<file path="config.mk">
export PLATFORM = asap7
export DESIGN_NAME = avm_rd_arbiter
export DESIGN_NICKNAME = d
export VERILOG_FILES = /design/src/rtl/avm_rd_arbiter.sv
export SDC_FILE = /design/constraint.sdc
export NUM_CORES = 1
export LEC_CHECK = 0
export CAP_MARGIN = 0
export CORE_UTILIZATION = 25
export CORNER = BC
export CTS_CLUSTER_SIZE = 16
export DETAILED_ROUTE_END_ITERATION = 8
export DONT_BUFFER_PORTS = 1
export GPL_ROUTABILITY_DRIVEN = 0
export PLACE_DENSITY = 0.45
export SLEW_MARGIN = 20
export SYNTH_ARGS = -nofsm -noshare
export SYNTH_HDL_FRONTEND = slang
export SYNTH_SLANG_ARGS = --single-unit
</file>
<file path="constraint.sdc">
# times in ps, capacitances in fF
create_clock -name clk -period 295 [get_ports clk]
set_input_delay 14.75 -clock clk [delete_from_list [all_inputs] [get_ports clk]]
set_output_delay 14.75 -clock clk [all_outputs]
set_load 5 [all_outputs]
</file>
<file path="src/rtl/avm_rd_arbiter.sv">
// ---------------------------------------------------------------------------
// avm_rd_arbiter
//
// Round-robin arbiter that merges NREQ Avalon-MM read-only requesters onto a
// single 16-bit Avalon-MM read master. The requester id of every accepted read
// is pushed into a tag FIFO. Read data returns in issue order, so the head of
// the FIFO tells which requester owns each returned word.
//
// Parameters
//   NREQ      number of read requesters (2..4)
//   TAGDEPTH  maximum number of accepted, not yet returned reads (power of 2)
//
// Ports
//   clk                   single clock, rising edge
//   reset                 asynchronous, active-low reset
//   s_read[NREQ]          per-requester read request
//   s_address[32*NREQ]    per-requester address, slice i = [32*i +: 32]
//   s_waitrequest[NREQ]   per-requester stall (0 only for the accepted id)
//   s_readdata[16]        returned word, shared by all requesters
//   s_readdatavalid[NREQ] one-hot return strobe
//   avm_m0_*              shared read master (write side tied off)
//   err                   sticky: a return arrived with no outstanding read
// ---------------------------------------------------------------------------
module avm_rd_arbiter #(
    parameter int NREQ     = 2,
    parameter int TAGDEPTH = 8
) (
    input  logic                 clk,
    input  logic                 reset,
    input  logic [NREQ-1:0]      s_read,
    input  logic [32*NREQ-1:0]   s_address,
    output logic [NREQ-1:0]      s_waitrequest,
    output logic [15:0]          s_readdata,
    output logic [NREQ-1:0]      s_readdatavalid,
    output logic                 avm_m0_read,
    output logic                 avm_m0_write,
    output logic [15:0]          avm_m0_writedata,
    output logic [31:0]          avm_m0_address,
    output logic [1:0]           avm_m0_byteenable,
    input  logic [15:0]          avm_m0_readdata,
    input  logic                 avm_m0_readdatavalid,
    input  logic                 avm_m0_waitrequest,
    output logic                 err
);

    localparam int ID_W  = (NREQ > 2) ? 2 : 1;
    localparam int PTR_W = (TAGDEPTH > 1) ? $clog2(TAGDEPTH) : 1;
    localparam int CNT_W = PTR_W + 1;

    // Arbitration state
    logic [ID_W-1:0]  rr;
    logic             lock;
    logic [ID_W-1:0]  lock_id;
    logic [ID_W-1:0]  rr_grant;
    logic [ID_W-1:0]  grant;

    // Tag FIFO state
    logic [ID_W-1:0]  tag_mem [TAGDEPTH];
    logic [PTR_W-1:0] wr_ptr;
    logic [PTR_W-1:0] rd_ptr;
    logic [CNT_W-1:0] count;
    logic             full;
    logic             empty;
    logic [ID_W-1:0]  head_id;

    logic             issue;
    logic             accept;
    logic             pop;

    assign avm_m0_write      = 1'b0;
    assign avm_m0_writedata  = 16'h0000;
    assign avm_m0_byteenable = 2'b11;

    assign full    = (count == CNT_W'(TAGDEPTH));
    assign empty   = (count == '0);
    assign head_id = tag_mem[rd_ptr];

    // Round-robin search: first requesting id starting at rr, wrapping at NREQ.
    // NOTE: every signal written in an always_comb gets a default at the top;
    // a path that leaves it unassigned would infer a latch.
    always_comb begin
        logic found;
        int   idx;
        rr_grant = rr;
        found    = 1'b0;
        for (int k = 0; k < NREQ; k++) begin
            idx = int'(rr) + k;
            if (idx >= NREQ) begin
                idx = idx - NREQ;
            end
            if (!found && s_read[idx]) begin
                found    = 1'b1;
                rr_grant = ID_W'(idx);
            end
        end
    end

    // A stalled request keeps its grant until the memory takes it, so the
    // address never changes under an asserted waitrequest.
    assign grant = lock ? lock_id : rr_grant;

    // Issue is held off whenever the FIFO is full, even if a pop is in flight
    // this cycle; the freed slot is used from the next cycle on.
    assign issue  = reset & (|s_read) & ~full;
    assign accept = issue & ~avm_m0_waitrequest;
    assign pop    = reset & avm_m0_readdatavalid & ~empty;

    assign avm_m0_read    = issue;
    assign avm_m0_address = s_address[32*grant +: 32];

    always_comb begin
        s_waitrequest   = '1;
        s_readdatavalid = '0;
        s_readdata      = 16'h0000;
        if (accept) begin
            s_waitrequest[grant] = 1'b0;
        end
        if (pop) begin
            s_readdatavalid[head_id] = 1'b1;
            s_readdata               = avm_m0_readdata;
        end
    end

    // NOTE: sequential state uses non-blocking assignments so every flop
    // samples the pre-edge values regardless of statement order.
    always_ff @(posedge clk or negedge reset) begin
        if (!reset) begin
            rr      <= '0;
            lock    <= 1'b0;
            lock_id <= '0;
            wr_ptr  <= '0;
            rd_ptr  <= '0;
            count   <= '0;
            err     <= 1'b0;
        end else begin
            if (accept) begin
                rr   <= (int'(grant) == NREQ - 1) ? '0 : grant + 1'b1;
                lock <= 1'b0;
            end else if (issue && avm_m0_waitrequest) begin
                lock    <= 1'b1;
                lock_id <= grant;
            end

            if (accept) begin
                wr_ptr <= wr_ptr + 1'b1;
            end
            if (pop) begin
                rd_ptr <= rd_ptr + 1'b1;
            end
            case ({accept, pop})
                2'b10:   count <= count + 1'b1;
                2'b01:   count <= count - 1'b1;
                default: count <= count;
            endcase

            if (avm_m0_readdatavalid && empty) begin
                err <= 1'b1;
            end
        end
    end

    // NOTE: the tag storage has no reset; entries are only read between a
    // push and its pop, and clearing the pointers makes stale contents dead.
    always_ff @(posedge clk) begin
        if (accept) begin
            tag_mem[wr_ptr] <= grant;
        end
    end

endmodule

</file>
Word level (Yosys, flattened, before mapping). Memory sizes are Yosys's and may differ from the RTL's. Cells that the tools add are included.

Add/sub/neg operators: 8. Magnitude comparators: 8. Eq/ne operators: 3. Shift-type cells: 1. Muxes and demuxes: 25. Bitwise operators: 10. Reductions and logical operators: 11.

Operators by type and width (count): $lt 32x3->1 const B (2); $mux 32 (2); $shiftx 64x7->32 (1); $mux 1 (17); $mux 16 (1); $pmux 4 s2 (1); $add 3x1->3 const B (2); $and 1x1->1 (5); $logic_and 1x1->1 (5); $add 4x1->4 const B (1); $eq 4x4->1 const B (1); $logic_not 4->1 (1); $lt 1x2->1 const B (2); $mux 2 (2); $not 1->1 (4); $reduce_bool 2->1 (2); $sub 4x1->4 const B (1); $sub 1x2->3 const B (1); $sub 2x2->3 const B (1); $add 1x1->2 const B (1); $demux 1 s1 (2); $eq 2x1->1 const B (1); $eq 2x2->1 const B (1); $ge 1x1->1 const B (2); 7 further kinds (7).

Bits in registers: 14. RAM bits: 8. Input bits: 86. Logic and storage cells: 74. Memories kept: 1.

Memory list: tag_mem (words 8, bits a word 1, read ports 1, clocked after Yosys merged registers in 0, wr ports 1, line 58) `logic [ID_W-1:0] tag_mem [TAGDEPTH];`.

Longest topological paths before layout. Gate-level depths: netlist (run 1).

Depth after elaboration: 16. Gate-level depth with buffers: 8.

Worst setup path before layout (run 1). Ideal clock, no wire load.

Path type: register -> register. Start point: reg count[2]. End point: reg count[2]. Data arrival time: 185.5 ps. Path slack: 93.9 ps. Stages on the path, launching flop included: 8. Path buffers: 0. Period minus slack after synthesis: 201.1 ps. Cells stage by stage: DFFASRHQNx1 > AND4x2 > NOR2x2 > AND2x4 > FAx1 > NOR2x1 > AO32x1 > XNOR2x1.

Word-level cells in the longest chain between the ends: 6. Elaborated cells between the ends (all ways): 13.

Ends and longest elaborated chain: start, declared (line 61) `logic [CNT_W-1:0] count;`; start signal, assigned (line 151) `2'b10: count <= count + 1'b1;`; start signal, assigned (line 152) `2'b01: count <= count - 1'b1;`; start signal, assigned (line 153) `default: count <= count;`; $eq 4x4->1 (line 74) `assign full = (count == CNT_W'(TAGDEPTH));`; $not 1->1 (line 104) `assign issue = reset & (|s_read) & ~full;`; $and 1x1->1 (line 104); $and 1x1->1 (line 105) `assign accept = issue & ~avm_m0_waitrequest;`; $eq 2x1->1 or $eq 2x2->1 (tied branches) (line 150) `case ({accept, pop})`; $pmux 4 s2 or $reduce_bool 2->1 (tied branches).

Several ways; a longest one is shown, not always the timed one. A chain may end at the register's enable or synchronous reset.

Final worst setup path (run 1).
Start point: reg count[1]. End point: reg count[2].

Same word-level chain as after synthesis.

==> results of run 1 <==
-- logic make-up after synthesis --
| logic type | count (synthesis) |
|---|---|
| xor gates and xnor gates | 7 |
| other | 2 |
| and+or+nand+nor | 92 |
| AOI/OAI and AO/OA | 62 |
| buffers and inverters | 56 |
| DFF | 22 |
| adders and majority gates | 2 |
-- power groups by stage --
stage | sequential [mW] | combinational [mW] | clock [mW]
global placement | 0.270 | 0.446 | 0
global route | 0.273 | 0.474 | 0.0567
detailed placement | 0.271 | 0.450 | 0
CTS | 0.267 | 0.456 | 0.0548
floorplan | 0.234 | 0.488 | 0
finish | 0.266 | 0.453 | 0.0528
-- cell usage after synthesis, drive strengths merged --
cell type and number:
AND2 51, AND3 4, AND4 5, AO21 41, AO211 1, AO32 1, AOI21 2, AOI211 1
BUF 37, DFFASRHQN 14, DFFHQN 8, FA 1, INV 19, MAJ 1, NAND2 13, NAND3 1
NOR2 8, NOR3 1, OA21 10, OA211 5, OAI21 1, OR2 1, OR3 3, OR4 4
OR5 1, TIEHI 1, TIELO 1, XNOR2 6, XOR2 1
-- routing by layer --
metal	part of all wire, %	vias up	global-route usage [%]	wire length [um]
M1	-	749	-	-
M2	30	927	8.67	188
M3	40	198	8.03	256
M4	12	128	2.21	75
M5	18	0	3.55	115
M6	0	0	0	0
M7	0	-	0	0
-- worst reg2reg max path: cells and delay by family, from the launching register on --
family                   cells  stage delay, ps
AO/OA/AOI/OAI                1              27
flip-flops                   1              63
adder cells (fa/ha/maj)      1              20
XOR/XNOR                     1              10
AND/OR/NAND/NOR              4             107
-- layout by cell type, fill, tap and decap left out, types with 4 or more instances in the layout --
| cell type | n |
|---|---|
| AND2x2 | 50 |
| AO21x1 | 41 |
| INVx1 | 19 |
| TIELOx1 | 17 |
| TIEHIx1 | 16 |
| DFFASRHQNx1 | 14 |
| NAND2x1 | 13 |
| OA21x2 | 10 |
| BUFx2 | 10 |
| DFFHQNx1 | 8 |
| NOR2x1 | 7 |
| OA211x2 | 5 |
| XNOR2x2 | 5 |
| AND3x1 | 4 |
| OR4x1 | 4 |
| AND4x1 | 4 |
-- worst max path at each step --
stage	depth (start not counted)	from	end	slack [ps]
6_report	7	count[1]$_DFFE_PN0P_	count[2]$_DFFE_PN0P_	56
5_1_grt	7	count[1]$_DFFE_PN0P_	count[2]$_DFFE_PN0P_	47
4_1_cts	7	count[1]$_DFFE_PN0P_	count[2]$_DFFE_PN0P_	57
3_5_place_dp	7	count[1]$_DFFE_PN0P_	count[2]$_DFFE_PN0P_	61
3_3_place_gp	7	count[1]$_DFFE_PN0P_	count[2]$_DFFE_PN0P_	64
2_1_floorplan	7	count[2]$_DFFE_PN0P_	count[2]$_DFFE_PN0P_	94
-- timing repair --
| item | 4_1_cts | 5_1_grt |
|---|---|---|
| hold endpoints to repair | 18 | 0 |
| endpoints found under the setup margin | 0 | 0 |
| hold buffers | 6 | 0 |
-- state kept, by name, indices dropped and copies added (netlist names) --
signal / count
lock_id: 1
wr_ptr: 3
count: 4
rr: 1
err: 1
lock: 1
rd_ptr: 3
tag_mem: 8
-- layout make-up --
class                           instances  area (sq um)
Multi-Input combinational cell        163          16.0
Timing Repair Buffer                    9         0.816
Tap cell                               76          2.22
Clock buffer                            4         0.292
Tie cell                               33          1.44
Inverter                               19         0.831
Fill cell                             510          78.2
Sequential cell                        22          7.64
==> run metrics, run 1 <==
Port Buf Inserts=0; count of cell types in the netlist=35; Peak VDD IR=5470 uV; cells along the critical path=AND4x2, NOR2x2, AND2x4, FAx1, NOR2x1, AO32x1, XNOR2x1; CTS buffer count=3; startpoint types=flop; DRC=0; design area=29.3 sq um; Core Area=107 sq um; Compound-Gate Fraction of Synth Area=22.0%; crit-path max cell delay=63 ps; CP delay by family, top=simple AND/OR/NAND/NOR gates; Worst Hold Depth=3; Tmin final=239 ps; Setup TNS=0 ps; clock power share=6.8%; Reg2Reg Capture Point=count[2]$_DFFE_PN0P_; worst hold path type=in -> reg; dpl cells=316; Hold Crit Start=avm_m0_readdatavalid; Fin. Hold Viols=0; Min Hold Slack=1.50 ps; Final Routed Wirelength=635 um; flops & latches, synth=22; Worst R2R Path Depth=7; Total Power=771 uW; Vias/cell=6.14; Pleak=16.4 nW; Reg2Reg Setup Slack=56 ps; critical path required time=320 ps; Die Y-Extent=12.5 um; Detail Route Antenna Nets=0; area share of xor/xnor cells in the synthesized design=4.12%; Clk Latency, worst-skew pair=36 ps; antenna fix cells=0; Root Driver=BUFx2; Worst Hold Path EP=err$_DFFE_PN0P_; pre-CTS WS=60.8 ps; clock slew seen by the registers of the worst setup and hold paths=28 ps; Row Count=38; first-pass GRT wire length=919 um; status=complete, no violations; Worst Setup End Kind=flop; DR pass1 iterations=2; Tightest Pin Transition=64.6 ps; RSZ-0062 raised after global routing=no; nets@finish=338; maxcap violations=0; Crit Reg-Reg Startpoint=count[1]$_DFFE_PN0P_; Yosys top cell area share=19.2%; largest family of logic cells by synthesized area=simple AND/OR/NAND/NOR gates; placed instance area=28.5 sq um; post-layout util=27.2%; starting density of the core=25.7%; Mean Syn Cell Area=0.114 sq um; Sw Ratio=46.8%; combinational share of power=58.7%; sequential share of power=34.5%; htree depth=1; yosys warns=1; CP bufs+invs=0; slew margin rel.=79.8%; area delta synth->final=6.02%; routed length per instance=1.95 um; setup bufs post-CTS=0; WP data arrival=263 ps; number of global-route vias before repair=2174; fraction of the yosys area taken by sequential cells=27.7%; Setup violations, final=0; width of the die=12.5 um; CTS Buffer Depth=2; IO Count=159; Synth area leader=DFFASRHQNx1; sw power=361 uW; Global Route Usage Sum=4.51%; largest cells by area after synthesis=DFFASRHQNx1 19%, AND2x2 16%, AO21x1 13%, DFFHQNx1 8.5%, BUFx2 8.2%; CP Class=reg -> reg; post-synthesis simple-gate area fraction=30.7%; largest net degree at the start of global routing=36; post-synthesis adder-cell area fraction=1.22%; dpl hpwl=531 um; cts repair resizes=0; CTS tree=built; CP max stage cell=DFFASRHQNx1; skew final=3.32 ps; gr ovfl total=0; Final WS setup=56.5 ps; Slew Limit Fails=0; Syn Inst Count=243; share of cells above drive strength 1=36.0%; Max Clk Rate=4.19 GHz; period utilization=80.9%; vias=2002; P_int=411 uW; synthesized area=27.6 sq um; Initial DRC Count=17; Pwr Density=26400 nW/um^2; CTS Sinks=22; Crit Path Max Fanout=22; post-route insts no fill=326; die area=156 sq um
Note: power is estimated with default switching activity, not from simulation.
==> run 2, diff against run 1 <==
PLACE_DENSITY = 0.46   (was 0.45)
clock period = 200 ps   (was 295 ps; I/O delays follow)
==> run 2 against run 1 <==
The run now ends with setup timing unresolved. Core utilization is 2.3 points higher. Non-clock buffer count rose by 18. Combinational power up 73%. Critical path type is now reg -> out. Highest routed layer unchanged.
==> run metrics, run 2 (synthesis results as in run 1) <==
period utilization=102%; Initial DRC Count=50; IO Count=159; Tightest Pin Transition=54.0 ps; antenna fix cells=0; Fin. Hold Viols=0; width of the die=12.5 um; Largest register FFs=8; clock slew seen by the registers of the worst setup and hold paths=32 ps; largest net degree at the start of global routing=31; die area=156 sq um; CP Class=reg -> out; skew final=4.02 ps; Setup TNS=-68.5 ps; Worst Setup End Kind=output pin; Global Route Usage Sum=4.75%; number of global-route vias before repair=2241; Root Driver=BUFx2; starting density of the core=25.7%; Clk Latency, worst-skew pair=37 ps; Die Y-Extent=12.5 um; maxcap violations=0; pre-CTS WS=13.8 ps; worst hold path type=in -> reg; nets@finish=356; slew margin rel.=83.1%; area delta synth->final=14.8%; WP data arrival=194 ps; Vias/cell=6.26; share of cells above drive strength 1=53.0%; status=complete, but fails checks; Max Clk Rate=4.91 GHz; Total Power=1.23 mW; Filler cells=535; Final WS setup=-3.62 ps; failing checks=setup timing; startpoint types=flop; Top reg by flops=tag_mem; Pleak=18.9 nW; htree depth=1; DR pass1 iterations=2; routed length per instance=1.98 um; Final Routed Wirelength=682 um; gr ovfl total=0; critical path required time=190 ps; CTS tree=built; Crit Path Max Fanout=15; CTS buffer count=3; crit-path max cell delay=47 ps; Pwr Density=38700 nW/um^2; Setup violations, final=31; DRC=0; Detail Route Antenna Nets=0; first-pass GRT wire length=970 um; most common cell after layout, fill and taps aside=AND2x2; CTS Buffer Depth=2; RSZ-0062 raised after global routing=yes; Tmin final=204 ps; Slew Limit Fails=0; Top Registers=tag_mem (8), count (4); CTS Sinks=22; Row Count=38; dpl hpwl=543 um; vias=2155; post-layout util=29.5%; cells along the critical path=INVx1, AND2x2, AOI21x1, BUFx4f, AND2x2, AO21x2; Core Area=107 sq um; CP max stage cell=DFFASRHQNx1; most frequent cells in the layout=47 x AND2x2, 33 x AO21x2, 19 x INVx1; Port Buf Inserts=0; critical path's most frequent cell=AND2x2; Peak VDD IR=8090 uV
run 2: cell types whose count changed in the layout (fill, tap and decap cells not counted), moves of 2 or more:
cell / delta
AND2x2: -3
AND2x4: +3
AO21x1: -33
AO21x2: +33
BUFx2: +2
BUFx3: +9
BUFx4f: +2
BUFx6f: +5
run 2: worst paths after layout:
kind	slack, ps	to	from	cells past startpoint
worst min-delay path	2	lock_id$_DFFE_PN0P_	avm_m0_waitrequest	4
worst min register to register	47	tag_mem[6]$_DFFE_PP_	tag_mem[6]$_DFFE_PP_	2
worst max-delay path	-4	avm_m0_address[28]	lock$_DFFE_PN0P_	6
worst max register to register	6	wr_ptr[2]$_DFFE_PN0P_	count[2]$_DFFE_PN0P_	6
max in group asynchronous	177	rd_ptr[0]$_DFFE_PN0P_	reset	4
min in group asynchronous	8	lock$_DFFE_PN0P_	reset	4
run 2: layout make-up:
cell class              count  area (sq um)  share of cell area, %
repair buffers             27          2.58                   8.14
well taps                  76          2.22                   6.99
clock inverters             1        0.0729                  0.230
inverters                  19         0.831                   2.62
multi-input cells         163          16.7                   52.7
flip-flops and latches     22          7.64                   24.1
clock buffers               3         0.219                  0.690
tie cells                  33          1.44                   4.55
run 2: power by group:
group / switching (mW) / internal (mW)
registers: 0.0768 / 0.286
clock network: 0.0570 / 0.0235
logic: 0.422 / 0.361
total: 0.556 / 0.671
run 2: per-stage QoR:
stage,hold WS [ps],cells,area (sq um)
detailed placement,-6.41,324,29.2
floorplan,-6.90,274,29.0
CTS,0.885,342,31.3
global placement,-6.34,324,29.2
finish,1.84,344,31.7
global route,1.31,344,31.7
run 2: per-layer routing:
layer | track usage [%] | wire length [um] | up-vias
M1 | - | - | 785
M2 | 9.13 | 217 | 1046
M3 | 8.53 | 271 | 192
M4 | 2.24 | 72 | 132
M5 | 3.74 | 119 | 0
M6 | 0 | 0 | 0
M7 | 0 | 0 | -
run 2: critical path: cells and delay by family, from the launching register on:
kind	cells	cell delay, ps
flops	1	47
simple gates	2	35
compound gates	2	37
buf+inv	2	34
run 2: timing repair:
action | CTS | global route
hold buffers | 9 | 0
cloned | 1 | 1
setup buffers | 4 | 1
hold endpoints to repair | 18 | 0
gates resized for setup | 39 | 7
pin swaps | 2 | 0
endpoints found under the setup margin | 35 | 51
==> run 3, diff against run 2 <==
CELL_PAD_IN_SITES_DETAIL_PLACEMENT = 1   (was unset)
CELL_PAD_IN_SITES_GLOBAL_PLACEMENT = 1   (was unset)
PLACE_DENSITY = 0.58   (was 0.46)
SKIP_LAST_GASP = 1   (was unset)
==> run 3 against run 2 <==
The flow still finishes with violations (setup timing). Sequential share of layout area shrank 1.5 points. Largest cell class unchanged. First-iteration DRC count fell by 32%. Die area is the same. Highest routed layer unchanged.
==> run metrics, run 3 (synthesis results as in run 1) <==
largest net degree at the start of global routing=22; area delta synth->final=22.2%; slew margin rel.=82.9%; Reg2Reg Setup Slack=-1 ps; startpoint types=flop; Worst Hold Depth=3; Core Area=107 sq um; dpl hpwl=582 um; Hold Crit Start=avm_m0_waitrequest; Initial DRC Count=34; Worst Setup End Kind=output pin; design area=33.7 sq um; Fin. Hold Viols=0; placed instance area=29.2 sq um; Pwr Density=38400 nW/um^2; critical path required time=190 ps; number of global-route vias before repair=2386; Filler cells=619; CTS Buffer Depth=2; Final WS setup=-6.62 ps; Final Routed Wirelength=777 um; CP startpoint=lock$_DFFE_PN0P_; antenna fix cells=0; routed length per instance=2.19 um; Crit Reg-Reg Startpoint=count[2]$_DFFE_PN0P_; Top Registers=tag_mem (8), count (4); Port Buf Inserts=0; Setup TNS=-189 ps; Tmin final=207 ps; RSZ-0062 raised after global routing=yes; Crit Path Max Fanout=20; maxcap violations=0; Root Driver=BUFx2; most frequent cells in the layout=34 x AND2x2, 33 x AO21x2, 19 x INVx1; vias=2259; DRC=0; Reg2Reg Capture Point=count[1]$_DFFE_PN0P_; Clk Latency, worst-skew pair=37 ps; Top reg by flops=tag_mem; starting density of the core=25.7%; WP data arrival=197 ps; Worst Hold Path EP=lock$_DFFE_PN0P_; Row Count=38; Max Clk Rate=4.84 GHz; skew final=3.77 ps; Vias/cell=6.38; Global Route Usage Sum=5.33%; Die Y-Extent=12.5 um; gr ovfl total=0; status=complete, but fails checks; Setup violations, final=39; Largest register FFs=8; CTS buffer count=3; most common cell after layout, fill and taps aside=AND2x2; clock slew seen by the registers of the worst setup and hold paths=30 ps; Worst R2R Path Depth=7; IO Count=159; die area=156 sq um; CTS Sinks=22; share of cells above drive strength 1=54.7%; worst hold path type=in -> reg; DR pass1 iterations=2; nets@finish=366; failing checks=setup timing; critical path's most frequent cell=AND2x2; CP bufs+invs=2; CP delay by family, top=flip-flops; Slew Limit Fails=0; first-pass GRT wire length=1080 um; Detail Route Antenna Nets=0; cells along the critical path=INVx1, AND2x2, AOI21x1, BUFx6f, AND2x2, AO21x2; crit-path max cell delay=48 ps; htree depth=1; Tightest Pin Transition=54.6 ps; period utilization=103%; CTS tree=built; CP max stage cell=DFFASRHQNx1; width of the die=12.5 um; CP Class=reg -> out; Peak VDD IR=9020 uV; Pleak=21.1 nW
run 3: power breakdown:
group,internal (mW),switching (mW),leakage [nW]
clock,0.0325,0.0530,0.217
combinational,0.405,0.443,18.0
sequential,0.286,0.0765,2.85
run 3: timing repair:
item                       in CTS  in global routing
setup endpoints to repair      36                 53
gates cloned                    2                  3
pin swaps                       1                  3
setup buffers                   7                  5
hold buffers                    9                  0
resized for setup              41                 22
hold endpoints to repair       17                  0
run 3: metal layers:
metal	vias to the layer above	part of all wire [%]	track usage, %	routed length, um
M1	805	-	-	-
M2	1106	31	10.7	239
M3	212	42	9.71	327
M4	136	11	2.16	86
M5	0	16	3.82	124
M6	0	0	0	0
M7	-	0	0	0
run 3: worst min-delay path, cell delays in order:
cell and delay [ps]:
AO211x2 13, BUFx3 16, OA21x2 14
run 3: worst max-delay path by stage:
stage                            to  slack, ps  cells after the start
2_1_floorplan  count[2]$_DFFE_PN0P_          1                      7
3_3_place_gp   count[2]$_DFFE_PN0P_         18                      7
3_5_place_dp   count[2]$_DFFE_PN0P_         15                      7
4_1_cts          avm_m0_address[11]         -6                      6
5_1_grt          avm_m0_address[30]        -16                      6
6_report         avm_m0_address[30]         -7                      6
run 3: per-stage QoR:
stage | total power [mW] | hold slack [ps] | setup WS [ps] | cells | utilization [%]
global route | 1.34 | 1.45 | -15.7 | 354 | 31.4
floorplan | 1.06 | -6.90 | 0.971 | 274 | -
CTS | 1.25 | 1.86 | -5.92 | 346 | 29.5
global placement | 1.08 | -6.10 | 17.7 | 324 | 27.2
detailed placement | 1.09 | -6.02 | 14.7 | 324 | 27.2
finish | 1.30 | 2.02 | -6.62 | 354 | 31.4
run 3: final cells by class:
class / instances / area [sq um] / area share (%)
sequential: 22 / 7.64 / 22.6
inverter: 19 / 0.831 / 2.46
timing repair buffer: 37 / 3.72 / 11.0
clock buffer: 4 / 0.335 / 0.994
multi-input combinational: 163 / 17.6 / 52.0
tie: 33 / 1.44 / 4.28
tap: 76 / 2.22 / 6.57
